**src/rtl/sat_hit_collector_if.sv**
```systemverilog
// Candidate-sample input and hit-FIFO drain signals of sat_hit_collector.
// master: checker side and host; slave: the collector.
interface sat_hit_collector_if #(
    parameter int ID_W = 32
);
    logic            in_valid;
    logic [ID_W-1:0] in_id;
    logic            in_x;
    logic            out_valid;
    logic            out_ready;
    logic [ID_W-1:0] out_id;

    modport master (
        output in_valid, in_id, in_x, out_ready,
        input  out_valid, out_id
    );

    modport slave (
        input  in_valid, in_id, in_x, out_ready,
        output out_valid, out_id
    );
endinterface

```
**src/rtl/sat_hit_collector.sv**
```systemverilog
// Samples checker results, counts trials/hits/drops and buffers hit IDs.
// Ports: clk, rst_n, start, stop, bus (samples + FIFO drain), counters, state, full.
module sat_hit_collector #(
    parameter int ID_W  = 32,
    parameter int DEPTH = 8,
    parameter int CNT_W = 32
) (
    input  logic             clk,
    input  logic             rst_n,
    input  logic             start,
    input  logic             stop,
    sat_hit_collector_if.slave bus,
    output logic [CNT_W-1:0] trial_cnt,
    output logic [CNT_W-1:0] hit_cnt,
    output logic [CNT_W-1:0] drop_cnt,
    output logic [1:0]       state,
    output logic             full
);

    localparam int AW = $clog2(DEPTH);
    localparam logic [AW:0] DEPTH_C = (AW+1)'(DEPTH);

    typedef enum logic [1:0] {
        IDLE  = 2'd0,
        RUN   = 2'd1,
        DRAIN = 2'd2,
        DONE  = 2'd3
    } state_e;

    state_e state_q, state_d;

    logic [ID_W-1:0]  mem_q [DEPTH];
    logic [AW-1:0]    wr_q, wr_d;
    logic [AW-1:0]    rd_q, rd_d;
    logic [AW:0]      cnt_q, cnt_d;
    logic             vld_q, vld_d;
    logic             full_q, full_d;
    logic [CNT_W-1:0] trial_q, trial_d;
    logic [CNT_W-1:0] hit_q, hit_d;
    logic [CNT_W-1:0] drop_q, drop_d;

    logic sample, hit, pop, push, drop;

    function automatic logic [CNT_W-1:0] sat_inc(input logic [CNT_W-1:0] v);
        return (&v) ? v : v + 1'b1;
    endfunction

    // start wins over everything: no sample, no pop in that cycle
    always_comb begin
        sample = (state_q == RUN) && bus.in_valid && !start;
        hit    = sample && bus.in_x;
        pop    = vld_q && bus.out_ready && !start;
        // a full FIFO still accepts a hit when its head leaves this cycle
        push   = hit && (!full_q || pop);
        drop   = hit && full_q && !pop;
    end

    always_comb begin
        wr_d = wr_q;
        rd_d = rd_q;
        cnt_d = cnt_q;
        if (start) begin
            wr_d  = '0;
            rd_d  = '0;
            cnt_d = '0;
        end else begin
            if (push) wr_d = wr_q + 1'b1;
            if (pop)  rd_d = rd_q + 1'b1;
            if (push && !pop)
                cnt_d = cnt_q + 1'b1;
            else if (pop && !push)
                cnt_d = cnt_q - 1'b1;
        end
        vld_d  = (cnt_d != '0);
        full_d = (cnt_d == DEPTH_C);
    end

    always_comb begin
        trial_d = trial_q;
        hit_d   = hit_q;
        drop_d  = drop_q;
        if (start) begin
            trial_d = '0;
            hit_d   = '0;
            drop_d  = '0;
        end else begin
            if (sample) trial_d = sat_inc(trial_q);
            if (hit)    hit_d   = sat_inc(hit_q);
            if (drop)   drop_d  = sat_inc(drop_q);
        end
    end

    // DRAIN leaves on the edge that removes the last entry
    always_comb begin
        state_d = state_q;
        if (start) begin
            state_d = RUN;
        end else begin
            unique case (state_q)
                IDLE:  state_d = IDLE;
                RUN:   if (stop) state_d = DRAIN;
                DRAIN: if (cnt_d == '0) state_d = DONE;
                DONE:  state_d = DONE;
                default: state_d = IDLE;
            endcase
        end
    end

    always_ff @(posedge clk or negedge rst_n) begin
        if (!rst_n) begin
            state_q <= IDLE;
            wr_q    <= '0;
            rd_q    <= '0;
            cnt_q   <= '0;
            vld_q   <= 1'b0;
            full_q  <= 1'b0;
            trial_q <= '0;
            hit_q   <= '0;
            drop_q  <= '0;
        end else begin
            state_q <= state_d;
            wr_q    <= wr_d;
            rd_q    <= rd_d;
            cnt_q   <= cnt_d;
            vld_q   <= vld_d;
            full_q  <= full_d;
            trial_q <= trial_d;
            hit_q   <= hit_d;
            drop_q  <= drop_d;
        end
    end

    // storage needs no reset: out_id is gated by the valid flag
    always_ff @(posedge clk) begin
        if (push) mem_q[wr_q] <= bus.in_id;
    end

    assign bus.out_valid = vld_q;
    assign bus.out_id    = vld_q ? mem_q[rd_q] : '0;
    assign full          = full_q;
    assign state         = state_q;
    assign trial_cnt     = trial_q;
    assign hit_cnt       = hit_q;
    assign drop_cnt      = drop_q;

endmodule

```
**src/flat_wrapper.sv**
```systemverilog
// flat-port wrapper written by rule: the top's interface ports become plain ports
module sat_hit_collector_flat 
#(
    parameter int ID_W  = 32,
    parameter int DEPTH = 8,
    parameter int CNT_W = 32
)
  (clk, rst_n, start, stop, trial_cnt, hit_cnt, drop_cnt, state, full, bus_in_valid, bus_in_id, bus_in_x, bus_out_ready, bus_out_valid, bus_out_id);
  sat_hit_collector_if #(.ID_W(ID_W)) bus_i ();
  input  logic clk;
  input  logic rst_n;
  input  logic start;
  input  logic stop;
  output logic [CNT_W-1:0] trial_cnt;
  output logic [CNT_W-1:0] hit_cnt;
  output logic [CNT_W-1:0] drop_cnt;
  output logic [1:0] state;
  output logic full;
  input wire logic [$bits(bus_i.in_valid)-1:0] bus_in_valid;
  input wire logic [$bits(bus_i.in_id)-1:0] bus_in_id;
  input wire logic [$bits(bus_i.in_x)-1:0] bus_in_x;
  input wire logic [$bits(bus_i.out_ready)-1:0] bus_out_ready;
  output wire logic [$bits(bus_i.out_valid)-1:0] bus_out_valid;
  output wire logic [$bits(bus_i.out_id)-1:0] bus_out_id;
  assign bus_i.in_valid = bus_in_valid;
  assign bus_i.in_id = bus_in_id;
  assign bus_i.in_x = bus_in_x;
  assign bus_i.out_ready = bus_out_ready;
  assign bus_out_valid = bus_i.out_valid;
  assign bus_out_id = bus_i.out_id;
  sat_hit_collector #(.ID_W(ID_W), .DEPTH(DEPTH), .CNT_W(CNT_W)) u_core (.clk(clk), .rst_n(rst_n), .start(start), .stop(stop), .bus(bus_i), .trial_cnt(trial_cnt), .hit_cnt(hit_cnt), .drop_cnt(drop_cnt), .state(state), .full(full));
endmodule
```
**config.mk**
```make
export PLATFORM = asap7
export DESIGN_NAME = sat_hit_collector_flat
export DESIGN_NICKNAME = d
export VERILOG_FILES = /design/src/rtl/sat_hit_collector_if.sv /design/src/rtl/sat_hit_collector.sv /design/src/flat_wrapper.sv
export SDC_FILE = /design/constraint.sdc
export NUM_CORES = 1
export LEC_CHECK = 0
export BUFFER_PORTS_ARGS = -buffer_cell BUFx4_ASAP7_75t_R
export CAP_MARGIN = 20
export CORE_MARGIN = 1.5
export CORE_UTILIZATION = 65
export CORNER = TC
export CTS_BUF_LIST = BUFx16f_ASAP7_75t_R
export DETAILED_ROUTE_END_ITERATION = 8
export PLACE_DENSITY_LB_ADDON = 0.05
export SLEW_MARGIN = 20
export SYNTH_ARGS = -nofsm -noshare
export SYNTH_HDL_FRONTEND = slang
export SYNTH_SLANG_ARGS = --single-unit
```
**constraint.sdc**
```tcl
# times in ps, capacitances in fF
create_clock -name clk -period 740 [get_ports clk]
set_input_delay 148 -clock clk [delete_from_list [all_inputs] [get_ports clk]]
set_output_delay 148 -clock clk [all_outputs]
set_load 0.5 [all_outputs]
```
==> results of run 1 <==
==> area by class of cell <==
cell class              count  area [um2]  area share, %
multi-input cells        1257         119           42.1
well taps                 146        4.26           1.50
clock inverters            15       0.904          0.319
flip-flops and latches    366         116           41.0
repair buffers            192        20.3           7.16
inverters                 252        11.1           3.89
clock buffers              21        6.74           2.37
tie cells                 110        4.81           1.70
==> path summary, 6_finish.rpt <==
| check | to | cells after the start |
|---|---|---|
| worst max-delay path | bus_out_id[23] | 6 |
| worst min-delay path | u_core.hit_cnt[8] | 1 |
| worst max register to register | u_core.hit_cnt[29] | 7 |
| worst min register to register | u_core.hit_cnt[8] | 1 |
| max in group asynchronous | u_core.hit_cnt[2] | 2 |
| min in group asynchronous | u_core.trial_cnt[1] | 1 |
==> power breakdown <==
group / internal (mW) / total [mW] / switching (mW)
combinational: 0.163 / 0.292 / 0.128
sequential: 0.586 / 0.623 / 0.0372
clock: 0.202 / 0.404 / 0.203
total: 0.950 / 1.32 / 0.368
==> stage by stage <==
stage          total power, mW  setup WS (ps)
2_1_floorplan            0.868            306
3_3_place_gp             0.921            185
3_5_place_dp             0.925            181
4_1_cts                   1.32            197
5_1_grt                   1.36            163
6_report                  1.32            164
==> synth_stat cells, drive strengths merged <==
library cell	instances
NAND2	164
OA211	138
AO21	270
OA222	1
AND4	2
NOR2	272
OR5	10
OAI22	1
INV	252
AND3	100
OAI21	29
OA31	1
AO32	2
AND5	6
TIEHI	1
OR4	35
BUF	126
DFFHQN	256
AO22	1
DFFASRHQN	110
OR2	21
AO221	2
NOR3	3
NAND3	2
AND2	33
AOI21	5
AOI211	4
OA21	10
XNOR2	26
OR3	119
==> layout by cell type (no fill, tap or decap), types with 100 or more instances in the layout <==
cell type / count
INVx1: 255
DFFHQNx1: 256
TIEHIx1: 110
DFFASRHQNx1: 110
AO21x1: 270
BUFx4: 170
AND3x1: 100
OA211x2: 138
NAND2x1: 164
NOR2x1: 272
OR3x1: 119
==> state kept, by name, indices dropped and copies added (netlist names) <==
name,count
u_core.mem_q,256
u_core.drop_cnt,32
u_core.hit_cnt,32
u_core.trial_cnt,32
u_core.cnt_q,4
u_core.rd_q,3
u_core.wr_q,3
u_core.state,2
u_core.bus.out_valid,1
u_core.full,1
==> cell families (layout without fill, tap and decap cells) <==
logic type	after synthesis	count (layout)	share of synthesized area (%)
and+or+nand+nor	767	767	26.8
other	1	110	0.0171
DFF	366	366	45.5
xor gates and xnor gates	26	26	1.63
buffers and inverters	378	480	7.90
AOI/OAI and AO/OA	464	464	18.2
==> per-layer routing <==
layer  part of all wire [%]  vias to the layer above  wire, um
M7                        0                        -         0
M6                        0                        0         0
M5                      2.4                        0       120
M4                       11                      136       541
M3                       50                     1029      2450
M2                       37                     9437      1830
M1                        -                     6889         -
==> worst max-delay path, delay by kind of cell, from the launching register on <==
family,cells,cell delay (ps)
AOI/OAI and AO/OA,1,35
DFF,1,70
buffers and inverters,2,68
and+or+nand+nor,3,96
==> reports/results.ini, run 1 <==
[die]
placeableCoreArea_um2 = 391
floorplan.initialDensity_pct = 65.5
dieArea_um2 = 522
floorplan.die.height_um = 22.8
fp.dieW_um = 22.8
row_count = 73
io-pin-count = 171

[grt]
grt_first_pass_wirelength_um = 7910
grt_max_degree = 147
globalRouteTotalUtil_pct = 11.1
grt_remaining_overflow = 0
grt.m3_usage_pct = 23.1
globalRoute.busiestLayer = M2
grtUsagem4_pct = 3.18
m2_usage_pct = 25.9
grt_pass1_vias = 15860

[sta]
clock_skew_ps = 7.55
min_period_over_period_pct = 77.8
finalHoldViolations = 0
rsz0062_at_grt = false
finalSetupViolations = 0
tightest_pin_transition_ps = 303
finalMaxSlewViolations = 0
worst_slew_margin_rel_pct = 5.26
fmax_mhz = 1740
finalWorstPathRequiredPeriod_ps = 576
finalHoldWorstSlack_ps = 62.2
setup_tns_ps = 0

[synthesis]
ffs_latches_synth = 366
syn_area_cell_um2 = 0.128
synth_sequential_area_ratio_pct = 45.5
warnings_from_yosys = 1
syn_area_um2 = 256
synth_top_cell_by_area = DFFHQNx1
synth.lib_cells_used.distinct = 34
netlist_top_cells_area = DFFHQNx1 29%, DFFASRHQNx1 16%, NOR2x1 9.3%
syn-instance-count = 2002
post-synth-top-area-fraction_pct = 29.2

[clock_tree]
worst_skew_pair.late_latency_ps = 73
clock_tree.htree_level_count = 1
ctsResizeCount = 0
cts.sinks = 366
cts-root-buf = BUFx16f
cts.clk_slew.worst_paths_ps = 18
max-clock-path-buffers = 3
hold_buffers = 0
postCtsSetupBuffers = 0
tritoncts_clock_tree = done
tritoncts.num_buffers = 20

[place]
dpl_cell_area_um2 = 275
place.detailed.hpwl_um = 3170
globalplace.congestion = 0.563
portBuffers = 170
dp_cells = 2321

[critical_path]
timing.critical_path.from_type = flop
critical_path.max_fanout = 112
critical_path.max_stage_delay_ps = 70
worstSetupEndpointType = output port
arrival_ps = 428
ff2ff_setup_slack_ps = 283
timing.critical_path.slowest_stage_cell = DFFASRHQNx1
crit_path_cell_trace = BUFx6f, NAND2x1, OA211x2, OR3x1, AND3x1, BUFx4
startpoint = u_core.rd_q[0]
required_time_at_the_worst_slack_endpoint_ps = 592
worst_r2r_startpoint = u_core.hit_cnt[0]
critPathKind = flop to output port

[route]
antenna_left = 0
totalWireLength_um = 4940
drcViolationCount = 0
route.detailed.vias_per_inst = 7.41
routed-via-count = 17491
detailedRoute.firstIterationViolations = 467
routedWlPerCell_um = 2.10
detailedRoute.firstPassIterationCount = 4

[layout]
finalNetCount = 2238
fillers = 2052
fin_area_um2 = 284
final_core_utilization_pct = 72.6
final-instance-count-excl-fill = 2359
antenna_cells = 0
fraction_of_layout_cells_with_a_size_suffix_above_1_pct = 20.6
areaGrowthSynthToFinish_pct = 10.9

[min_path]
min-delay-path-class = flop to flop
hold_start = u_core.hit_cnt[8]

[outcome]
status = completed

[pwr]
vdd_ir_drop_max_mv = 2.59
p_leak_nw = 260
power_per_cell_area_nw_per_um2 = 4650

[job]
maxCapViolations = 0

Note: power is estimated with default switching activity, not from simulation.
==> run 2, diff against run 1 <==
--- a/config.mk
+++ b/config.mk
@@ -5,10 +5,11 @@
 export SDC_FILE = /design/constraint.sdc
 export NUM_CORES = 1
 export LEC_CHECK = 0
+export ABC_AREA = 1
 export BUFFER_PORTS_ARGS = -buffer_cell BUFx4_ASAP7_75t_R
 export CAP_MARGIN = 20
 export CORE_MARGIN = 1.5
-export CORE_UTILIZATION = 65
+export CORE_UTILIZATION = 61
 export CORNER = TC
 export CTS_BUF_LIST = BUFx16f_ASAP7_75t_R
 export DETAILED_ROUTE_END_ITERATION = 8
==> constraint.sdc (replaced) <==
# times in ps, capacitances in fF
create_clock -name clk -period 570 [get_ports clk]
set_input_delay 114 -clock clk [delete_from_list [all_inputs] [get_ports clk]]
set_output_delay 114 -clock clk [all_outputs]
set_load 0.5 [all_outputs]
==> run 2 against run 1 <==
Compared with the run above: sequential power grew 27%; total power is 27% higher; global-route usage increased by 1.1 points; area after synthesis up 13%; critical endpoint is now bus_out_id[30]; first-iteration DRC count grew 1.7%; largest cell class unchanged; sequential share of layout area is 4.3 points lower; core utilization fell by 5.1 points.
==> reports/results.ini, run 2 <==
[synthesis]
syn_area_um2 = 289  ; +13%
syn-instance-count = 2238  ; +12%
most_frequently_used_cell_type_in_the_post_synthesis_netlist = AO21x1
dominant_register_cell_in_the_synthesized_netlist = DFFHQNx1
syn_area_cell_um2 = 0.129  ; +0.98%
ffs_latches_synth = 366  ; unchanged
synth.lib_cells_used.distinct = 37  ; +8.8%
warnings_from_yosys = 1  ; unchanged
synth_top_cell_by_area = DFFHQNx1
synth_async_sr_flop_share_pct = 30.1  ; unchanged
synth_sequential_area_ratio_pct = 40.3  ; -5.2 points
synth.cells.most_frequent = 350 x AO21x1, 283 x NAND2x1, 256 x DFFHQNx1
netlist_top_cells_area = DFFHQNx1 26%, DFFASRHQNx1 14%, AO21x1 11%
post-synth-top-area-fraction_pct = 25.8  ; -3.3 points

[sta]
min_period_over_period_pct = 95.1
fmax_mhz = 1840
tightest_pin_transition_ps = 251  ; -51.8 ps
finalWorstPathRequiredPeriod_ps = 542
clock_skew_ps = 7.29  ; -0.253 ps
setup_tns_ps = 0  ; unchanged
rsz0062_at_grt = false
finalHoldViolations = 0  ; unchanged
finalMaxSlewViolations = 0  ; unchanged
worst_slew_margin_rel_pct = 21.4  ; +16 points
finalSetupViolations = 0  ; unchanged

[critical_path]
critical_path.max_stage_delay_ps = 105  ; +35 ps
arrival_ps = 428  ; about the same
startpoint = u_core.rd_q[1]
worstRegToRegCells = 9  ; +2
worstReg2RegEnd = u_core.mem_q[0][2]
worst_r2r_startpoint = u_core.bus.out_valid
timing.critical_path.slowest_stage_cell = DFFASRHQNx1
worstSetupEndpointType = output port
critical_path.max_fanout = 19  ; -83%
crit_path_cell_trace = NOR2x1, INVx2, BUFx3, OA21x2, OA21x2, AOI221x1, BUFx4
ff2ff_setup_slack_ps = 135  ; -148 ps
timing.critical_path.from_type = flop
critical_path.most_common_cell = OA21x2
required_time_at_the_worst_slack_endpoint_ps = 456  ; -136 ps
critPathKind = flop to output port

[place]
globalplace.congestion = 0.556  ; -1.2%
dpl_cell_area_um2 = 308  ; +12%
portBuffers = 170  ; unchanged
place.detailed.hpwl_um = 4210  ; +33%

[die]
fp.dieW_um = 24.8  ; +8.4%
dieArea_um2 = 613  ; +18%
row_count = 80  ; +9.6%
floorplan.die.height_um = 24.8  ; +8.4%
io-pin-count = 171  ; unchanged
placeableCoreArea_um2 = 469  ; +20%
floorplan.initialDensity_pct = 61.6  ; -3.9 points

[layout]
mostFrequentLayoutCell = AO21x1
finalNetCount = 2469  ; +10%
largest_register_ffs = 256  ; unchanged
final_core_utilization_pct = 67.6  ; -5.1 points
largest-register = u_core.mem_q
areaGrowthSynthToFinish_pct = 9.66
antenna_cells = 0  ; unchanged
fin_area_um2 = 317  ; +12%
fraction_of_layout_cells_with_a_size_suffix_above_1_pct = 21.8  ; +1.2 points
commonest_cells_after_routing_fill_and_taps_aside = 350 x AO21x1, 283 x NAND2x1, 256 x DFFHQNx1, 190 x NOR2x1, 188 x OA21x2

[pwr]
vdd_ir_drop_max_mv = 4.06  ; +56%
p_leak_nw = 295  ; +14%
power_per_cell_area_nw_per_um2 = 5290  ; +14%
power.total_mw = 1.67  ; +27%

[route]
route.detailed.vias_per_inst = 7.90  ; +6.5%
routed-via-count = 20572  ; +18%
detailedRoute.firstPassIterationCount = 4  ; unchanged
routedWlPerCell_um = 2.45  ; +17%
detailedRoute.firstIterationViolations = 475  ; +1.7%
drcViolationCount = 0  ; unchanged
totalWireLength_um = 6370  ; +29%
antenna_left = 0  ; unchanged

[clock_tree]
postCtsSetupBuffers = 0  ; unchanged
hold_buffers = 0  ; unchanged
tritoncts_clock_tree = done
worst_skew_pair.late_latency_ps = 74  ; about the same
ctsResizeCount = 0  ; unchanged
clock_tree.htree_level_count = 1  ; unchanged
cts-root-buf = BUFx16f
cts.sinks = 366  ; unchanged
tritoncts.num_buffers = 21  ; +5.0%
max-clock-path-buffers = 3  ; unchanged
cts.clk_slew.worst_paths_ps = 17  ; about the same

[grt]
grt_remaining_overflow = 0  ; unchanged
grt_pass1_vias = 18911  ; +19%
globalRouteTotalUtil_pct = 12.1  ; +1.1 points
grt_max_degree = 130  ; -12%
grt_first_pass_wirelength_um = 9960  ; +26%

[outcome]
status = completed

[min_path]
min-delay-path-class = input pin to async pin

[job]
maxCapViolations = 0  ; unchanged

-- run 2: where the power goes --
group / switching, mW / total (mW) / internal [mW]
Combinational: 0.159 / 0.322 / 0.163
Sequential: 0.0384 / 0.794 / 0.756
Clock: 0.273 / 0.558 / 0.285
Total: 0.470 / 1.67 / 1.20
-- run 2: worst max-delay path by stage --
stage | endpoint | slack, ps
4_1_cts | bus_out_id[30] | 23
5_1_grt | bus_out_id[30] | 13
3_5_place_dp | u_core.mem_q[2][8] | 77
3_3_place_gp | u_core.mem_q[4][5] | 86
6_report | bus_out_id[30] | 28
2_1_floorplan | u_core.drop_cnt[4] | 189
-- run 2: stage by stage --
step / instances / hold WS, ps / worst slack [ps]
floorplan: 2347 / 54.0 / 189
global placement: 2563 / 55.7 / 85.5
detailed placement: 2565 / 56.0 / 77.4
CTS: 2602 / 55.5 / 22.9
global route: 2604 / 34.9 / 13.2
finish: 2604 / 38.1 / 28.0
-- run 2: kinds of logic after synthesis --
| group | synth area share, % |
|---|---|
| XOR/XNOR | 1.39 |
| AND/OR/NAND/NOR | 25.8 |
| AO/OA/AOI/OAI | 25.4 |
| flip-flops | 40.3 |
| buffers and inverters | 7.13 |
| other | 0.0151 |
-- run 2: area by class of cell --
class                           count  area [um2]
Clock buffer                       23        7.38
Sequential cell                   366         116
Timing Repair Buffer              211        22.3
Fill cell                        2454         152
Multi-Input combinational cell   1531         152
Inverter                          189        8.53
Tap cell                          160        4.67
Tie cell                          110        4.81
Clock inverter                     14       0.831
-- run 2: worst max-delay path: cells and delay by family, from the launching register on --
family	cells	cell delay, ps
buffers and inverters	3	126
and+or+nand+nor	1	35
AOI/OAI and AO/OA	3	80
DFF	1	105
-- run 2: per-layer routing --
layer | up-vias | global-route usage (%) | routed length (um) | share of wire, %
M4 | 130 | 2.70 | 686 | 11
M3 | 1266 | 25.4 | 3220 | 50
M5 | 2 | 1.84 | 136 | 2.1
M2 | 11432 | 29.0 | 2330 | 37
M6 | 2 | 0 | 0 | 0
M7 | - | 0 | 0 | 0
M1 | 7740 | - | - | -
==> run 3, diff against run 2 <==
--- a/config.mk
+++ b/config.mk
@@ -7,9 +7,8 @@
 export LEC_CHECK = 0
 export ABC_AREA = 1
 export BUFFER_PORTS_ARGS = -buffer_cell BUFx4_ASAP7_75t_R
-export CAP_MARGIN = 20
 export CORE_MARGIN = 1.5
-export CORE_UTILIZATION = 61
+export CORE_UTILIZATION = 66
 export CORNER = TC
 export CTS_BUF_LIST = BUFx16f_ASAP7_75t_R
 export DETAILED_ROUTE_END_ITERATION = 8
==> constraint.sdc (replaced) <==
# times in ps, capacitances in fF
create_clock -name clk -period 652 [get_ports clk]
set_input_delay 130.4 -clock clk [delete_from_list [all_inputs] [get_ports clk]]
set_output_delay 130.4 -clock clk [all_outputs]
set_load 0.5 [all_outputs]
==> run 3 against run 2 <==
Compared with the run above: the flow now finishes with violations (max-slew violations); design area down 0.66%; core utilization up 4.9 points; first-iteration DRC count down 8.2%; worst hold slack better by 19 ps; largest power group unchanged; critical path depth down 1; worst setup slack better by 39 ps; via count up 0.53%; critical endpoint unchanged; non-clock buffer count down 8; clock power down 15%.
==> reports/results.ini, run 3 (synthesis gave the netlist of run 2 again) <==
[sta]
worst_slew_margin_rel_pct = -23.2  ; -45 points
clock_skew_ps = 8.50  ; +1.21 ps
min_period_over_period_pct = 89.8
setup_tns_ps = 0  ; unchanged
finalSetupViolations = 0  ; unchanged
rsz0062_at_grt = false
fmax_mhz = 1710
tightest_pin_transition_ps = 394  ; +143 ps
finalWorstPathRequiredPeriod_ps = 585
finalMaxSlewViolations = 73  ; +73
finalHoldViolations = 0  ; unchanged

[place]
portBuffers = 170  ; unchanged
place.detailed.hpwl_um = 4040  ; -3.9%
globalplace.congestion = 0.560  ; +0.68%
dpl_cell_area_um2 = 307  ; -0.30%

[clock_tree]
hold_buffers = 0  ; unchanged
worst_skew_pair.late_latency_ps = 77  ; +3 ps
max-clock-path-buffers = 3  ; unchanged
cts-root-buf = BUFx16f
cts.sinks = 366  ; unchanged
postCtsSetupBuffers = 0  ; unchanged
tritoncts_clock_tree = done
clock_tree.htree_level_count = 1  ; unchanged
tritoncts.num_buffers = 21  ; unchanged
ctsResizeCount = 0  ; unchanged
cts.clk_slew.worst_paths_ps = 19  ; +2 ps

[layout]
fillers = 2303  ; -6.2%
areaGrowthSynthToFinish_pct = 8.94
final_core_utilization_pct = 72.4  ; +4.9 points
finalNetCount = 2461  ; -0.32%
largest-register = u_core.mem_q
commonest_cells_after_routing_fill_and_taps_aside = 350 x AO21x1, 283 x NAND2x1, 256 x DFFHQNx1, 190 x NOR2x1, 188 x OA21x2
antenna_cells = 0  ; unchanged
largest_register_ffs = 256  ; unchanged
fin_area_um2 = 315  ; -0.66%
mostFrequentLayoutCell = AO21x1
fraction_of_layout_cells_with_a_size_suffix_above_1_pct = 21.7  ; -0.14 points

[pwr]
power_per_cell_area_nw_per_um2 = 4600  ; -13%
vdd_ir_drop_max_mv = 3.01  ; -26%
p_leak_nw = 291  ; -1.3%
power.total_mw = 1.45  ; -14%

[critical_path]
ff2ff_setup_slack_ps = 162  ; +27 ps
timing.critical_path.from_type = flop
critPathKind = flop to output port
worstRegToRegCells = 9  ; unchanged
crit_path_cell_trace = BUFx3, INVx2, BUFx3, AO21x1, AOI221x1, BUFx4
worstReg2RegEnd = u_core.mem_q[4][18]
required_time_at_the_worst_slack_endpoint_ps = 522  ; +66 ps
critical_path.most_common_cell = BUFx3
timing.critical_path.slowest_stage_cell = INVx2
worstSetupEndpoint = bus_out_id[30]
arrival_ps = 455  ; +27 ps
worstSetupEndpointType = output port
worst_r2r_startpoint = u_core.state[0]
critical_path.max_stage_delay_ps = 100  ; -4 ps
critical_path.max_fanout = 55  ; +36
startpoint = u_core.rd_q[0]

[die]
floorplan.die.height_um = 23.9  ; -3.4%
io-pin-count = 171  ; unchanged
floorplan.initialDensity_pct = 66.5  ; +4.9 points
fp.dieW_um = 23.9  ; -3.4%
placeableCoreArea_um2 = 434  ; -7.3%
dieArea_um2 = 572  ; -6.7%
row_count = 77  ; -3.8%

[grt]
grt_pass1_vias = 19226  ; +1.7%
grt_first_pass_wirelength_um = 9880  ; -0.84%
grt_remaining_overflow = 0  ; unchanged
grt_max_degree = 130  ; unchanged
globalRouteTotalUtil_pct = 13.0  ; +0.89 points

[route]
antenna_left = 0  ; unchanged
totalWireLength_um = 6280  ; -1.5%
routedWlPerCell_um = 2.42  ; -0.97%
detailedRoute.firstIterationViolations = 436  ; -8.2%
detailedRoute.firstPassIterationCount = 4  ; unchanged
routed-via-count = 20681  ; +0.53%
route.detailed.vias_per_inst = 7.98  ; +1.0%
drcViolationCount = 0  ; unchanged

[min_path]
min-delay-path-class = flop to flop

[outcome]
status = finished with violations
failing_checks = max-slew violations

[job]
maxCapViolations = 0  ; unchanged

-- run 3: worst max-delay path: cells and delay by family, from the launching register on --
family,cells,cell delay (ps)
flops,1,62
compound gates,2,53
buf+inv,4,245
-- run 3: layout make-up --
type	count	area, um2	share of cell area [%]
Multi-Input combinational cell	1531	152	48.3
Sequential cell	366	116	37.0
Timing Repair Buffer	203	20.7	6.58
Inverter	189	8.53	2.71
Clock buffer	21	6.74	2.14
Tie cell	110	4.81	1.53
Tap cell	154	4.49	1.43
Clock inverter	17	1.20	0.380
-- run 3: stage by stage --
| step | setup slack, ps | std cells | hold slack, ps |
|---|---|---|---|
| 3_5_place_dp | 145 | 2553 | 57.7 |
| 4_1_cts | 75.2 | 2591 | 57.2 |
| 6_report | 66.6 | 2591 | 57.1 |
| 2_1_floorplan | 254 | 2347 | 54.0 |
| 5_1_grt | 59.2 | 2591 | 58.8 |
| 3_3_place_gp | 151 | 2551 | 55.7 |
-- run 3: where the power goes --
group / internal, mW / switching (mW) / leakage, nW / total [mW]
registers: 0.661 / 0.0314 / 70.7 / 0.692
logic: 0.140 / 0.140 / 209 / 0.280
clock network: 0.232 / 0.243 / 12.0 / 0.475
-- run 3: per-layer routing --
| layer | GRT usage (%) | wire length [um] |
|---|---|---|
| M5 | 2.15 | 163 |
| M7 | 0 | 1 |
| M6 | 0 | 0 |
| M4 | 3.06 | 806 |
| M3 | 27.4 | 3130 |
| M2 | 30.8 | 2180 |
-- run 3: worst min path at each step --
| stage | from | end | slack (ps) | cells after the start |
|---|---|---|---|---|
| 2_1_floorplan | u_core.hit_cnt[12] | u_core.hit_cnt[12] | 54 | 1 |
| 3_3_place_gp | u_core.hit_cnt[12] | u_core.hit_cnt[12] | 56 | 1 |
| 3_5_place_dp | u_core.hit_cnt[12] | u_core.hit_cnt[12] | 58 | 1 |
| 4_1_cts | u_core.hit_cnt[12] | u_core.hit_cnt[12] | 57 | 1 |
| 5_1_grt | u_core.hit_cnt[12] | u_core.hit_cnt[12] | 59 | 1 |
| 6_report | u_core.hit_cnt[12] | u_core.hit_cnt[12] | 57 | 1 |
